## config.mk

```make
export PLATFORM = ihp-sg13g2
export DESIGN_NAME = divider_seq
export DESIGN_NICKNAME = d
export VERILOG_FILES = /design/src/rtl/divider_seq.sv
export SDC_FILE = /design/constraint.sdc
export NUM_CORES = 1
export LEC_CHECK = 0
export BUFFER_PORTS_ARGS = -buffer_cell sg13g2_buf_1
export CAP_MARGIN = 15
export CORE_UTILIZATION = 42
export CTS_CLUSTER_DIAMETER = 30
export DETAILED_ROUTE_END_ITERATION = 7
export HOLD_SLACK_MARGIN = 0.1
export SLEW_MARGIN = 20
export SYNTH_ARGS = -nofsm -noshare
export SYNTH_HDL_FRONTEND = slang
export SYNTH_SLANG_ARGS = --single-unit
```

## constraint.sdc

```tcl
create_clock -name clk -period 1.91 [get_ports clk]
set_input_delay 0.0955 -clock clk [delete_from_list [all_inputs] [get_ports clk]]
set_output_delay 0.0955 -clock clk [all_outputs]
set_load 0.02 [all_outputs]
```

## src/rtl/divider_seq.sv

```systemverilog
// Sequential restoring divider with valid/ready handshakes on both sides.
// Produces quotient and remainder, unsigned or signed (C truncation), STEP bits per cycle.
module divider_seq #(
    parameter int unsigned DW   = 16,
    parameter int unsigned VW   = 8,
    parameter int unsigned STEP = 1
) (
    input  logic          clk,
    input  logic          rst_n,
    input  logic          in_valid,
    output logic          in_ready,
    input  logic [DW-1:0] dividend,
    input  logic [VW-1:0] divisor,
    input  logic          signed_mode,
    output logic          out_valid,
    input  logic          out_ready,
    output logic [DW-1:0] quotient,
    output logic [VW-1:0] remainder,
    output logic          div_by_zero
);

    typedef enum logic [1:0] {IDLE, CALC, DONE} state_t;

    localparam int unsigned NCYC = DW / STEP;
    localparam int unsigned CW   = (NCYC > 1) ? $clog2(NCYC) : 1;

    state_t        state;
    logic [DW-1:0] a_q;
    logic [VW-1:0] b_q;
    logic [VW:0]   rem_q;
    logic [CW-1:0] cnt;
    logic          sign_a;
    logic          sign_b;
    logic          dz_q;

    logic [DW-1:0] a_abs;
    logic [VW-1:0] b_abs;
    logic [DW-1:0] a_n;
    logic [VW:0]   rem_n;

    always_comb begin
        a_abs = (signed_mode && dividend[DW-1]) ? -dividend : dividend;
        b_abs = (signed_mode && divisor[VW-1])  ? -divisor  : divisor;
    end

    // a_q doubles as the quotient shift register: dividend bits leave at the MSB
    // while quotient bits enter at the LSB.
    always_comb begin
        rem_n = rem_q;
        a_n   = a_q;
        for (int unsigned i = 0; i < STEP; i++) begin
            rem_n = {rem_n[VW-1:0], a_n[DW-1]};
            a_n   = {a_n[DW-2:0], 1'b0};
            if (rem_n >= {1'b0, b_q}) begin
                rem_n  = rem_n - {1'b0, b_q};
                a_n[0] = 1'b1;
            end
        end
    end

    always_ff @(posedge clk or negedge rst_n) begin
        if (!rst_n) begin
            state       <= IDLE;
            in_ready    <= 1'b1;
            out_valid   <= 1'b0;
            quotient    <= '0;
            remainder   <= '0;
            div_by_zero <= 1'b0;
            a_q         <= '0;
            b_q         <= '0;
            rem_q       <= '0;
            cnt         <= '0;
            sign_a      <= 1'b0;
            sign_b      <= 1'b0;
            dz_q        <= 1'b0;
        end else begin
            case (state)
                IDLE: begin
                    if (in_valid) begin
                        // Zero divisor passes through CALC for one cycle so its result
                        // appears one cycle after the accept edge.
                        state    <= CALC;
                        in_ready <= 1'b0;
                        dz_q     <= (divisor == '0);
                        a_q      <= a_abs;
                        b_q      <= b_abs;
                        rem_q    <= '0;
                        cnt      <= '0;
                        sign_a   <= signed_mode & dividend[DW-1];
                        sign_b   <= signed_mode & divisor[VW-1];
                    end
                end
                CALC: begin
                    if (dz_q) begin
                        quotient    <= '1;
                        remainder   <= '0;
                        div_by_zero <= 1'b1;
                        out_valid   <= 1'b1;
                        state       <= DONE;
                    end else begin
                        a_q   <= a_n;
                        rem_q <= rem_n;
                        cnt   <= cnt + 1'b1;
                        if (cnt == CW'(NCYC - 1)) begin
                            quotient    <= (sign_a ^ sign_b) ? -a_n : a_n;
                            remainder   <= sign_a ? -rem_n[VW-1:0] : rem_n[VW-1:0];
                            div_by_zero <= 1'b0;
                            out_valid   <= 1'b1;
                            state       <= DONE;
                        end
                    end
                end
                DONE: begin
                    if (out_ready) begin
                        out_valid <= 1'b0;
                        in_ready  <= 1'b1;
                        state     <= IDLE;
                    end
                end
                default: begin
                    state     <= IDLE;
                    in_ready  <= 1'b1;
                    out_valid <= 1'b0;
                end
            endcase
        end
    end

endmodule

```

# [Word level (Yosys, flattened, before mapping)]
# Index checks and enable logic that the tools add are counted.
[word_totals] regBits=68 inputBits=29 output_inout_bits=27 wordCells=77
[classes] n_addsub=6 order_cmp=1 n_eq_ne=7 muxes=33 bitwise_logic=5 n_reduce_logical=12
[ops] operator="$mux 16" n=6
[ops] operator="$mux 8" n=7
[ops] operator="$neg 16->16" n=2
[ops] operator="$pmux 16 s2" n=1
[ops] operator="$neg 8->8" n=2
[ops] operator="$pmux 8 s2" n=1
[ops] operator="$reduce_and 3->1" n=4
[ops] operator="$ge 9x8->1" n=1
[ops] operator="$logic_not 8->1" n=1
[ops] operator="$mux 1" n=8
[ops] operator="$mux 2" n=4
[ops] operator="$mux 4" n=2
[ops] operator="$pmux 4 s2" n=1
[ops] operator="$sub 8x8->8" n=1
[ops] operator="$ne 2x2->1 const B" n=3
[ops] operator="$pmux 1 s3" n=2
[ops] operator="$pmux 2 s3" n=1
[ops] operator="$add 4x1->4 const B" n=1
[ops] operator="$eq 4x4->1 const B" n=1
[ops] operator="$reduce_and 2->1" n=2
[ops] operator="$reduce_bool 2->1" n=2
[ops] operator="$ne 3x3->1 const B" n=1
[ops] operator="$and 1x1->1" n=2
[ops] operator="$eq 2x1->1 const B" n=1
[ops] operator="5 further kinds" n=7

# [Longest topological paths before layout]
# Gate-level depths: netlist of the first run.
[logic_depth] ltp_word=6 mapped_depth=13 depth_no_buf=9

# [Worst setup path after synthesis of the first run]
# Ideal clock, no wire load.
[synth_path] path_kind="reg2reg" start="reg a_q[15]" end="reg quotient[15]" setup_ps=130 arrival_time_ps=1594 required_time_ps=1780 slack_ps=186 stages_incl_launch_ff=12 n_path_buf=2 synth_period_minus_slack_ps=1724 path_cell_list="dfrbpq_1 > nand2b_2 > a221oi_1 > a221oi_1 > buf_8 > o21ai_1 > buf_8 > nand4_1 > nor4_2 > a21oi_1 > xnor2_1 > a22oi_1"
[synth_via] elab_chain_len=6
[synth_rtl] element="from (decl)" line_no="28" rtl="logic [DW-1:0] a_q;"
[synth_rtl] element="from (signal assigned)" line_no="85" rtl="a_q <= a_abs;"
[synth_rtl] element="from (signal assigned)" line_no="101" rtl="a_q <= a_n;"
[synth_rtl] element="$ge 9x8->1" line_no="54" rtl="if (rem_n >= {1'b0, b_q}) begin"
[synth_rtl] element="$mux 1" line_no="54"
[synth_rtl] element="$neg 16->16" line_no="105" rtl="quotient <= (sign_a ^ sign_b) ? -a_n : a_n;"
[synth_rtl] element="$mux 16" line_no="105"
[synth_rtl] element="$mux 16" line_no="104" rtl="if (cnt == CW'(NCYC - 1)) begin"
[synth_rtl] element="$mux 16" line_no="94" rtl="if (dz_q) begin"
[synth_rtl] element="to (signal assigned)" line_no="105"
[synth_rtl] element="to (decl)" line_no="17" rtl="output logic [DW-1:0] quotient,"
# Every way passes these cells. The select of a mux whose other input is x is not followed.
# A chain may end at the register's enable or synchronous reset.

# [Worst setup path in the final report of the first run]
[layout_path] start="reg a_q[15]" end="reg remainder[6]"
[layout_via] elab_chain_len=6 elab_cells_between_ends=7 classes_between="2 x add/sub; 1 x order compare; 4 x mux"
[layout_rtl] element="$sub 8x8->8 or $ge 9x8->1 (tied branches)" line_no="55, 54"
[layout_rtl] element="$mux 8 *" line_no="54"
[layout_rtl] element="$neg 8->8" line_no="106" rtl="remainder <= sign_a ? -rem_n[VW-1:0] : rem_n[VW-1:0];"
[layout_rtl] element="$mux 8 *" line_no="106"
[layout_rtl] element="$mux 8 *" line_no="104"
[layout_rtl] element="$mux 8 *" line_no="94"
[layout_rtl] element="to (signal assigned)" line_no="106"
[layout_rtl] element="to (decl)" line_no="18" rtl="output logic [VW-1:0] remainder,"
# Mark *: on every way between the ends. The rest lies on a longest branch, timed or not. The select of a mux whose other input is x is not followed.

==> results of run 1 <==
[routing by layer]
metal,vias to the layer above,routed length (µm),track usage (%)
Metal5,-,1,0
Metal4,2,471,0
Metal3,92,7302,11.69
Metal2,1895,8148,17.90
Metal1,2146,-,-
[critical path: stages, from the launching register on]
cell,delay [ps]
dfrbpq_1,180
buf_1,120
nor2b_1,90
o21ai_1,140
xor2_1,170
mux2_1,180
a221oi_1,130
nand3b_1,260
nor3_2,190
or4_1,120
nand4_1,90
[timing repair]
| action | 4_1_cts | 5_1_grt |
|---|---|---|
| resized for setup | 0 | 10 |
| hold buffers | 24 | 0 |
| hold endpoints to repair | 28 | 0 |
| setup buffers | 0 | 8 |
| endpoints found under the setup margin | 0 | 16 |
[stage by stage]
| step | cell area (µm²) | hold slack (ps) |
|---|---|---|
| floorplan | 8056 | 192.5 |
| global placement | 8341 | 272.7 |
| detailed placement | 8341 | 276.5 |
| CTS | 9190 | 105.6 |
| global route | 9304 | 105.4 |
| finish | 9304 | 105.8 |
[cell families (layout without fill, tap and decap cells)]
kind of cell,count (synthesis),after routing,share of synthesized area [%]
DFF,68,68,41.36
and+or+nand+nor,208,208,22.66
AOI/OAI and AO/OA,127,127,15.51
xor gates and xnor gates,54,54,9.731
buffers and inverters,83,214,9.393
muxes,6,6,1.351
[registers in the layout, indices dropped and copies added (netlist names)]
signal	flops
quotient	16
rem_q	8
dz_q	1
a_q	16
in_ready	1
remainder	8
sign_a	1
sign_b	1
div_by_zero	1
state	2
b_q	8
cnt	4
out_valid	1
[area by class of cell]
| cell class | instances | area, µm² | share of cell area (%) |
|---|---|---|---|
| Clock inverter | 12 | 65.32 | 0.7020 |
| Timing Repair Buffer | 145 | 1283 | 13.79 |
| Multi-Input combinational cell | 395 | 4008 | 43.08 |
| Inverter | 40 | 219.5 | 2.360 |
| Clock buffer | 17 | 391.9 | 4.212 |
| Sequential cell | 68 | 3337 | 35.86 |
[worst paths after layout]
path                         startpoint           end  slack [ps]  cells after the start
max                             a_q[15]  remainder[6]         120                     10
min                         signed_mode        sign_b         110                      3
max reg2reg                     a_q[15]  remainder[6]         120                     10
min reg2reg                remainder[4]  remainder[4]         280                      2
max in group asynchronous         rst_n        b_q[5]         970                      4
min in group asynchronous         rst_n  quotient[13]         420                      2
[power by group through the flow]
stage	registers, mW	clock network (mW)	logic (mW)
after CTS	3.24	1.10	3.38
after detailed placement	3.26	0	3.32
after floorplan	3.19	0	2.73
final	3.24	1.08	3.53
after global routing	3.33	1.16	3.93
after global placement	3.24	0	3.24
[layout by cell type, fill, tap and decap left out, types with 24 or more instances in the layout]
cell,Yosys,final
dlygate4sd3_1,0,24
o21ai_1,66,66
a21oi_1,27,27
nand2_1,63,63
nor2_1,45,45
xor2_1,25,25
dfrbpq_1,68,65
buf_1,23,117
inv_1,39,51
xnor2_1,29,29
==> impl_results.md, run 1 <==
* Drt first pass iters at 4
* Failing checks: fanout limit
* Layout Skew at 4.473 ps
* Setup CP Type: flip-flop to flip-flop
* Die ar. at 30100 µm²
* Rel. slew slack at 87.68%
* Worst setup margin at 117.8 ps
* Die X at 173.5 µm
* IO Pins at 56
* Setup TNS at 0 ps
* Area Overhead vs Synth at 15.50%
* Period minus WS final at 1792 ps
* Worst-path fanout max at 5
* Insertion delay to the later sink of the worst-skew pair at 330 ps
* Initial antenna violation count at 0
* # clock sinks at 68
* Cell-internal power at 4.986 mW
* Largest net degree at the start of global routing at 17
* Count of different cell masters after synthesis at 36
* Maximum buffer depth of the clock tree at 2
* Synth area leader: dfrbpq_1
* Row cnt at 36
* Hold Crit Class: input port to flip-flop
* Clock power frac at 13.7%
* Predominant post-synthesis flop cell: dfrbpq_1
* Final ANT Viol Nets at 0
* Most area-consuming cells after synthesis: dfrbpq_1 41%, o21ai_1 7.4%, nand2_1 5.7%, xnor2_1 5.2%, xor2_1 4.5%
* H-tree levels at 4
* Max VDD drop at 0.009318 V
* Number of diodes at 0
* Status: finished, violations left
* Final setup violation count at 0
* Syn Inst Count at between 500 and 600
* GPL Wtd Cong at between 0.4 and 0.5
* Max Clk Rate at about 560 MHz
* Layout Cells excl Fill at 677
* Top cell type's share of synthesized area at between 40% and 50%
* Hpwl dp at between 10000 and 15000 µm
* Vias in the first global route at 4145
* Overall routing resource usage at 7.228%
* Worst-Margin Slew at 308.8 ps
* Fin. Hold Viols at 0
* Clock root buffer: buf_4
* # DRC at 0
* Worst-path clk slew at 30 ps
* Core area at about 19000 µm²
* DIE HEIGHT at 173.5 µm
* Total Wirelength at 15930 µm
* Sequential area share after synthesis at 41.36%
* Leak at 635.8 nW
* Sw Ratio at 36.51%
* Max Slew Vio Count at 0
* Critical path endpoint category: flip-flop
* Avg WL per Cell at 23.52 µm
* Via count at between 4000 and 5000
* Post-synthesis register bit count at 68
* Final design utilization at 49.63%
* Net switching power at about 2.9 mW
* Maximum Capacitance Violations at 0
* Fillers at 1121
* Placed cells at 616
* Port bufs at 55
* Critical Path Source Type: flip-flop
* CTS tree: done
* Yosys warns at 1
* First-pass GRT wire length at 25590 µm
* WP data required at 2110 ps
* Tap cells at 0
* Flop pwr share at 41.3%
* Synth top cells by count: 68 x dfrbpq_1, 66 x o21ai_1, 63 x nand2_1
* Share of cells above drive strength 1 at 5.465%
* 1st-iter DRT viols at between 100 and 150
* Final period util at a little over nine tenths
* Syn Nets at 575
* Synthesized area per cell at 14.75 µm²
* Power per cell area at 844.2 nW/µm²
* Net count reported at finish at approximately 700
* Top-count cell post-synth: dfrbpq_1
* Mapped Area at 8056 µm²
* Logic gate share of total power at 45.0%
* Max-fanout violation count at 1
* Vias per cell at 6.108
* TritonCTS buffer count at 17
* Worst slack, placed at 51.79 ps
* Critical Path AT at 2000 ps
* PnR Total Power at 7.855 mW
* Global route overflow at 0
* Initial core utilization at 42.97%
(Power assumes the default switching activity.)
==> inputs of run 2 (changes only) <==
--- a/config.mk
+++ b/config.mk
@@ -6,11 +6,13 @@
 export NUM_CORES = 1
 export LEC_CHECK = 0
 export BUFFER_PORTS_ARGS = -buffer_cell sg13g2_buf_1
-export CAP_MARGIN = 15
+export CAP_MARGIN = 20
 export CORE_UTILIZATION = 42
+export CTS_BUF_LIST = sg13g2_buf_2 sg13g2_buf_4 sg13g2_buf_8
 export CTS_CLUSTER_DIAMETER = 30
 export DETAILED_ROUTE_END_ITERATION = 7
 export HOLD_SLACK_MARGIN = 0.1
+export PLACE_DENSITY = 0.72
 export SLEW_MARGIN = 20
 export SYNTH_ARGS = -nofsm -noshare
 export SYNTH_HDL_FRONTEND = slang
==> run 2 against run 1 <==
  * The run still ends with fanout limit unresolved
  * Via count shrank 0.34%
  * Clock skew is essentially flat
  * Total power is essentially flat
==> impl_results.md, run 2 (same netlist as run 1, synthesis figures left out) <==
* Status: finished, violations left
* GPL Wtd Cong at 0.5005 (+0.95%)
* Core area at 18750 µm² (unchanged)
* Period minus WS final at 1841 ps (+49.03 ps)
* TritonCTS buffer count at 17 (unchanged)
* Critical Path Source Type: flip-flop
* Maximum Capacitance Violations at 0 (unchanged)
* Net count reported at finish at 692 (-0.57%)
* Port bufs at 55 (unchanged)
* Hold_sp: signed_mode
* CP max stage cell: dfrbpq_1
* CTS tree: done
* # DRC at 0 (unchanged)
* Clock root buffer: buf_4
* Area Overhead vs Synth at 15.20%
* Critical path endpoint category: flip-flop
* H-tree levels at 4 (unchanged)
* Setup CP Type: flip-flop to flip-flop
* Vias in the first global route at 4078 (-1.6%)
* CP peak stage delay at 230 ps (-30 ps)
* Max VDD drop at 0.02166 V (+130%)
* Maximum buffer depth of the clock tree at 2 (unchanged)
* Vias per cell at 6.123 (+0.25%)
* Max-fanout violation count at 1 (unchanged)
* Final design utilization at 49.51% (-0.13 points)
* 1st-iter DRT viols at 226 (+57%)
* Tap cells at 0 (unchanged)
* Initial core utilization at 42.97% (unchanged)
* Max layer used: Metal5
* Insertion delay to the later sink of the worst-skew pair at 330 ps (about the same)
* Worst setup margin at 68.73 ps (-49.03 ps)
* Drt first pass iters at 4 (unchanged)
* Row cnt at 36 (unchanged)
* Global route overflow at 0 (unchanged)
* Leak at 637.9 nW (+0.32%)
* CP startpoint: rem_q[3]
* Final setup violation count at 0 (unchanged)
* DIE HEIGHT at 173.5 µm (unchanged)
* Biggest regs: a_q x16, quotient x16
* Reg-to-Reg Start: rem_q[3]
* Worst-Margin Slew at 315.9 ps (+7.035 ps)
* Hpwl dp at 12550 µm (+0.21%)
* Share of cells above drive strength 1 at 5.795% (+0.33 points)
* PnR Total Power at 7.850 mW (about the same)
* Worst-path clk slew at 30 ps (about the same)
* Final ANT Viol Nets at 0 (unchanged)
* Via count at 4121 (-0.34%)
* Rel. slew slack at 87.40% (-0.28 points)
* Commonest non-fill, non-tap cell in the layout: buf_1
* Wl on Metal2 at 8272 µm (+1.5%)
* Die ar. at 30100 µm² (unchanged)
* Critical Path AT at 2050 ps (+50 ps)
* Design Area, Final at 9281 µm² (-0.25%)
* Area post-placement at 8343 µm² (about the same)
* Overall routing resource usage at 7.125% (-0.10 points)
* First-pass GRT wire length at 25530 µm (-0.22%)
* Fillers at 1117 (-0.36%)
* Number of diodes at 0 (unchanged)
* Initial antenna violation count at 0 (unchanged)
* Total Wirelength at 15820 µm (-0.69%)
* Failing checks: fanout limit
* Die X at 173.5 µm (unchanged)
* Avg WL per Cell at 23.50 µm (-0.10%)
* Largest net degree at the start of global routing at 17 (unchanged)
* Hold Crit Class: input port to flip-flop
* IO Pins at 56 (unchanged)
* Worst-path fanout max at 6 (+1)
* WP data required at 2120 ps (about the same)
* Power per cell area at 845.9 nW/µm² (+0.20%)
* Critical path cell sequence: nand2b_2, a221oi_1, buf_2, nor4_2, o21ai_1, buf_2, a221oi_1, nor4_1, buf_1, nor4_2, a21o_1, nand3_1
* # clock sinks at 68 (unchanged)
* Max Clk Rate at 543.1 MHz (-2.7%)
* Metal3 wire length at 7012 µm (-4.0%)
* Fin. Hold Viols at 0 (unchanged)
* RSZ-0062 raised after global routing: true
* Commonest non-fill, non-tap cells in the layout: 108 x buf_1, 67 x dfrbpq_1, 66 x o21ai_1
* Layout Skew at 4.865 ps (+0.3919 ps)
* Max Slew Vio Count at 0 (unchanged)
* Final period util at 96.40% (+2.6 points)
* Worst slack, placed at 22.42 ps (-29.37 ps)
* Metal4 wire length at 524 µm (+11%)
## run 2: critical path: cells and delay by family (launching register included)
kind	cells	cell delay [ps]
AOI/OAI and AO/OA	4	490
and+or+nand+nor	5	630
DFF	1	230
buffers and inverters	3	350
## run 2: timing repair
action,CTS,global route
setup endpoints to repair,0,18
hold endpoints to repair,26,0
resized for setup,0,5
setup buffers,0,6
hold buffers,24,0
## run 2: final timing paths
kind	end	slack, ps	depth (start not counted)
max	remainder[7]	70	12
min	sign_b	110	3
max reg2reg	remainder[7]	70	12
min reg2reg	remainder[3]	280	2
max in group asynchronous	remainder[0]	980	5
min in group asynchronous	quotient[8]	320	2
## run 2: routing by layer
| metal | vias up | track usage (%) |
|---|---|---|
| Metal1 | 2141 | - |
| Metal2 | 1869 | 17.87 |
| Metal3 | 109 | 11.28 |
| Metal4 | 2 | 0.08959 |
| Metal5 | - | 0 |
## run 2: layout make-up
type	count	area (µm²)	share of cell area (%)
inverter	40	219.5	2.366
timing repair buffer	141	1274	13.72
sequential	68	3333	35.91
multi-input combinational	395	3997	43.07
clock inverter	12	65.32	0.7038
clock buffer	17	391.9	4.223
## run 2: report_power, final
group,internal (mW),switching (mW)
clock,0.650,0.418
combinational,1.51,2.02
sequential,2.84,0.412
total,5.00,2.85
## run 2: through the flow
step / TNS (ps) / std cells / hold WS, ps
after detailed placement: 0 / 614 / 277.1
after floorplan: 0 / 546 / 192.5
final: 0 / 673 / 111.0
after CTS: 0 / 667 / 101.6
after global routing: -83.06 / 673 / 102.6
after global placement: 0 / 614 / 273.1
==> inputs of run 3 (changes only) <==
--- a/config.mk
+++ b/config.mk
@@ -7,12 +7,13 @@
 export LEC_CHECK = 0
 export BUFFER_PORTS_ARGS = -buffer_cell sg13g2_buf_1
 export CAP_MARGIN = 20
-export CORE_UTILIZATION = 42
+export CORE_MARGIN = 20
+export CORE_UTILIZATION = 60
 export CTS_BUF_LIST = sg13g2_buf_2 sg13g2_buf_4 sg13g2_buf_8
 export CTS_CLUSTER_DIAMETER = 30
 export DETAILED_ROUTE_END_ITERATION = 7
 export HOLD_SLACK_MARGIN = 0.1
-export PLACE_DENSITY = 0.72
+export PLACE_DENSITY = 0.94
 export SLEW_MARGIN = 20
 export SYNTH_ARGS = -nofsm -noshare
 export SYNTH_HDL_FRONTEND = slang
==> run 3 against run 2 <==
  * The run still ends with fanout limit unresolved
  * Critical path type unchanged
  * Global-route usage grew 2.5 points
  * Final cell count grew 0.15%
  * Worst setup slack lost 54 ps
  * Highest routed layer unchanged
  * Largest power group unchanged
  * Clock skew shrank 0.58 ps
  * Total power grew 2.3%
  * Die area shrank 19%
  * First-iteration DRC count grew 81%
==> impl_results.md, run 3 (same netlist as run 1, synthesis figures left out) <==
* Leak at 282.7 nW (-56%)
* Hold Crit Class: input port to flip-flop
* Tap cells at 0 (unchanged)
* First-pass GRT wire length at 26800 µm (+5.0%)
* Row cnt at 29 (-19%)
* PnR Total Power at 8.033 mW (+2.3%)
* Area post-placement at 8295 µm² (-0.57%)
* Hpwl dp at 13070 µm (+4.2%)
* Failing checks: fanout limit
* Drt first pass iters at 5 (+1)
* Critical Path Source Type: flip-flop
* Commonest non-fill, non-tap cell in the layout: buf_1
* Max Clk Rate at 527.7 MHz (-2.8%)
* DIE HEIGHT at 155.9 µm (-10%)
* Net count reported at finish at 693 (+0.14%)
* # clock sinks at 68 (unchanged)
* Layout Cells excl Fill at 674 (+0.15%)
* Total Wirelength at 17470 µm (+10%)
* Avg WL per Cell at 25.92 µm (+10%)
* TritonCTS buffer count at 17 (unchanged)
* 1st-iter DRT viols at 410 (+81%)
* Largest net degree at the start of global routing at 17 (unchanged)
* Initial core utilization at 63.53% (+21 points)
* Biggest regs: a_q x16, quotient x16
* R2r setup slk at 20 ps (-50 ps)
* Maximum buffer depth of the clock tree at 2 (unchanged)
* Setup TNS at 0 ps (unchanged)
* WP data required at 2120 ps (about the same)
* Hold Slack at 120.8 ps (+9.846 ps)
* Critical path endpoint category: flip-flop
* Placed cells at 610 (-0.65%)
* Layout Skew at 4.283 ps (-0.5814 ps)
* Max-fanout violation count at 1 (unchanged)
* CTS tree: done
* Status: finished, violations left
* Worst-path fanout max at 7 (+1)
* Initial antenna violation count at 0 (unchanged)
* Insertion delay to the later sink of the worst-skew pair at 330 ps (about the same)
* Rel. slew slack at 86.97% (-0.43 points)
* Critical Path AT at 2100 ps (+50 ps)
* Area Overhead vs Synth at 15.25% (about the same)
* Number of diodes at 0 (unchanged)
* Max Slew Vio Count at 0 (unchanged)
* Worst-path clk slew at 30 ps (about the same)
* Via count at 4531 (+9.9%)
* Worst-Margin Slew at 326.6 ps (+10.78 ps)
* Port bufs at 55 (unchanged)
* Setup CP Type: flip-flop to flip-flop
* Max VDD drop at 0.008013 V (-63%)
* Worst setup margin at 15.06 ps (-53.67 ps)
* Clock root buffer: buf_4
* Design Area, Final at 9284 µm² (about the same)
* Commonest non-fill, non-tap cells in the layout: 114 x buf_1, 66 x o21ai_1, 66 x dfrbpq_1
* Fillers at 524 (-53%)
* Vias per cell at 6.723 (+9.8%)
* # DRC at 0 (unchanged)
* Die X at 155.9 µm (-10%)
* Final ANT Viol Nets at 0 (unchanged)
* Power per cell area at 865.2 nW/µm² (+2.3%)
* IO Pins at 56 (unchanged)
* Worst slack, placed at -35.36 ps (-57.79 ps)
* Vias in the first global route at 4166 (+2.2%)
* H-tree levels at 4 (unchanged)
* Die ar. at 24300 µm² (-19%)
* Overall routing resource usage at 9.657% (+2.5 points)
* Final setup violation count at 0 (unchanged)
* Share of cells above drive strength 1 at 5.490% (-0.31 points)
* Final design utilization at 73.22% (+24 points)
* Period minus WS final at 1895 ps (+53.67 ps)
* GPL Wtd Cong at 0.5390 (+7.7%)
* Fin. Hold Viols at 0 (unchanged)
* Maximum Capacitance Violations at 0 (unchanged)
* Final period util at 99.21% (+2.8 points)
* Core area at 12680 µm² (-32%)
* Global route overflow at 0 (unchanged)
run 3: cell count changes in the layout (fill, tap and decap cells not counted), sizes merged:
cell and delta:
buf +1
run 3: final cells by class:
class	count	area (µm²)	area share [%]
Clock buffer	17	391.9	4.221
Clock inverter	12	65.32	0.7035
Inverter	40	219.5	2.365
Multi-Input combinational cell	395	4012	43.21
Sequential cell	68	3335	35.92
Timing Repair Buffer	142	1261	13.58
run 3: worst max-delay path: stages (launching register included):
cell      delay [ps]
dfrbpq_1         220
nand2b_2         170
a221oi_1         230
nor4_2           100
o21ai_1           50
buf_2            140
a21oi_1          100
xnor2_1          290
buf_1            160
o21ai_1           80
xnor2_1          120
o21ai_1           90
run 3: worst paths after layout:
path                              start      endpoint  cells past startpoint
setup / recovery               rem_q[3]  remainder[4]                     11
hold / removal              signed_mode       a_q[15]                      4
setup reg to reg               rem_q[3]  remainder[4]                     11
hold reg to reg            remainder[3]  remainder[3]                      2
max in group asynchronous         rst_n        sign_b                      4
min in group asynchronous         rst_n      state[1]                      2
run 3: report_power, final:
part / switching (mW) / total (mW) / internal (mW)
clock network: 0.416 / 1.07 / 0.650
logic: 2.18 / 3.71 / 1.52
registers: 0.424 / 3.26 / 2.84
total: 3.03 / 8.03 / 5.01
run 3: timing repair:
action                     in CTS  in global routing
setup buffers                   0                 11
hold endpoints to repair       27                  0
gates resized for setup         2                  8
hold buffers                   24                  0
setup endpoints to repair       2                 11
pin swaps                       0                  6
run 3: layer usage:
layer   track usage, %  up-vias  routed length [µm]
Metal1               -     2135                   -
Metal2           25.21     2096                8513
Metal3           13.89      295                7261
Metal4           1.027        5                1667
Metal5               0        -                  26
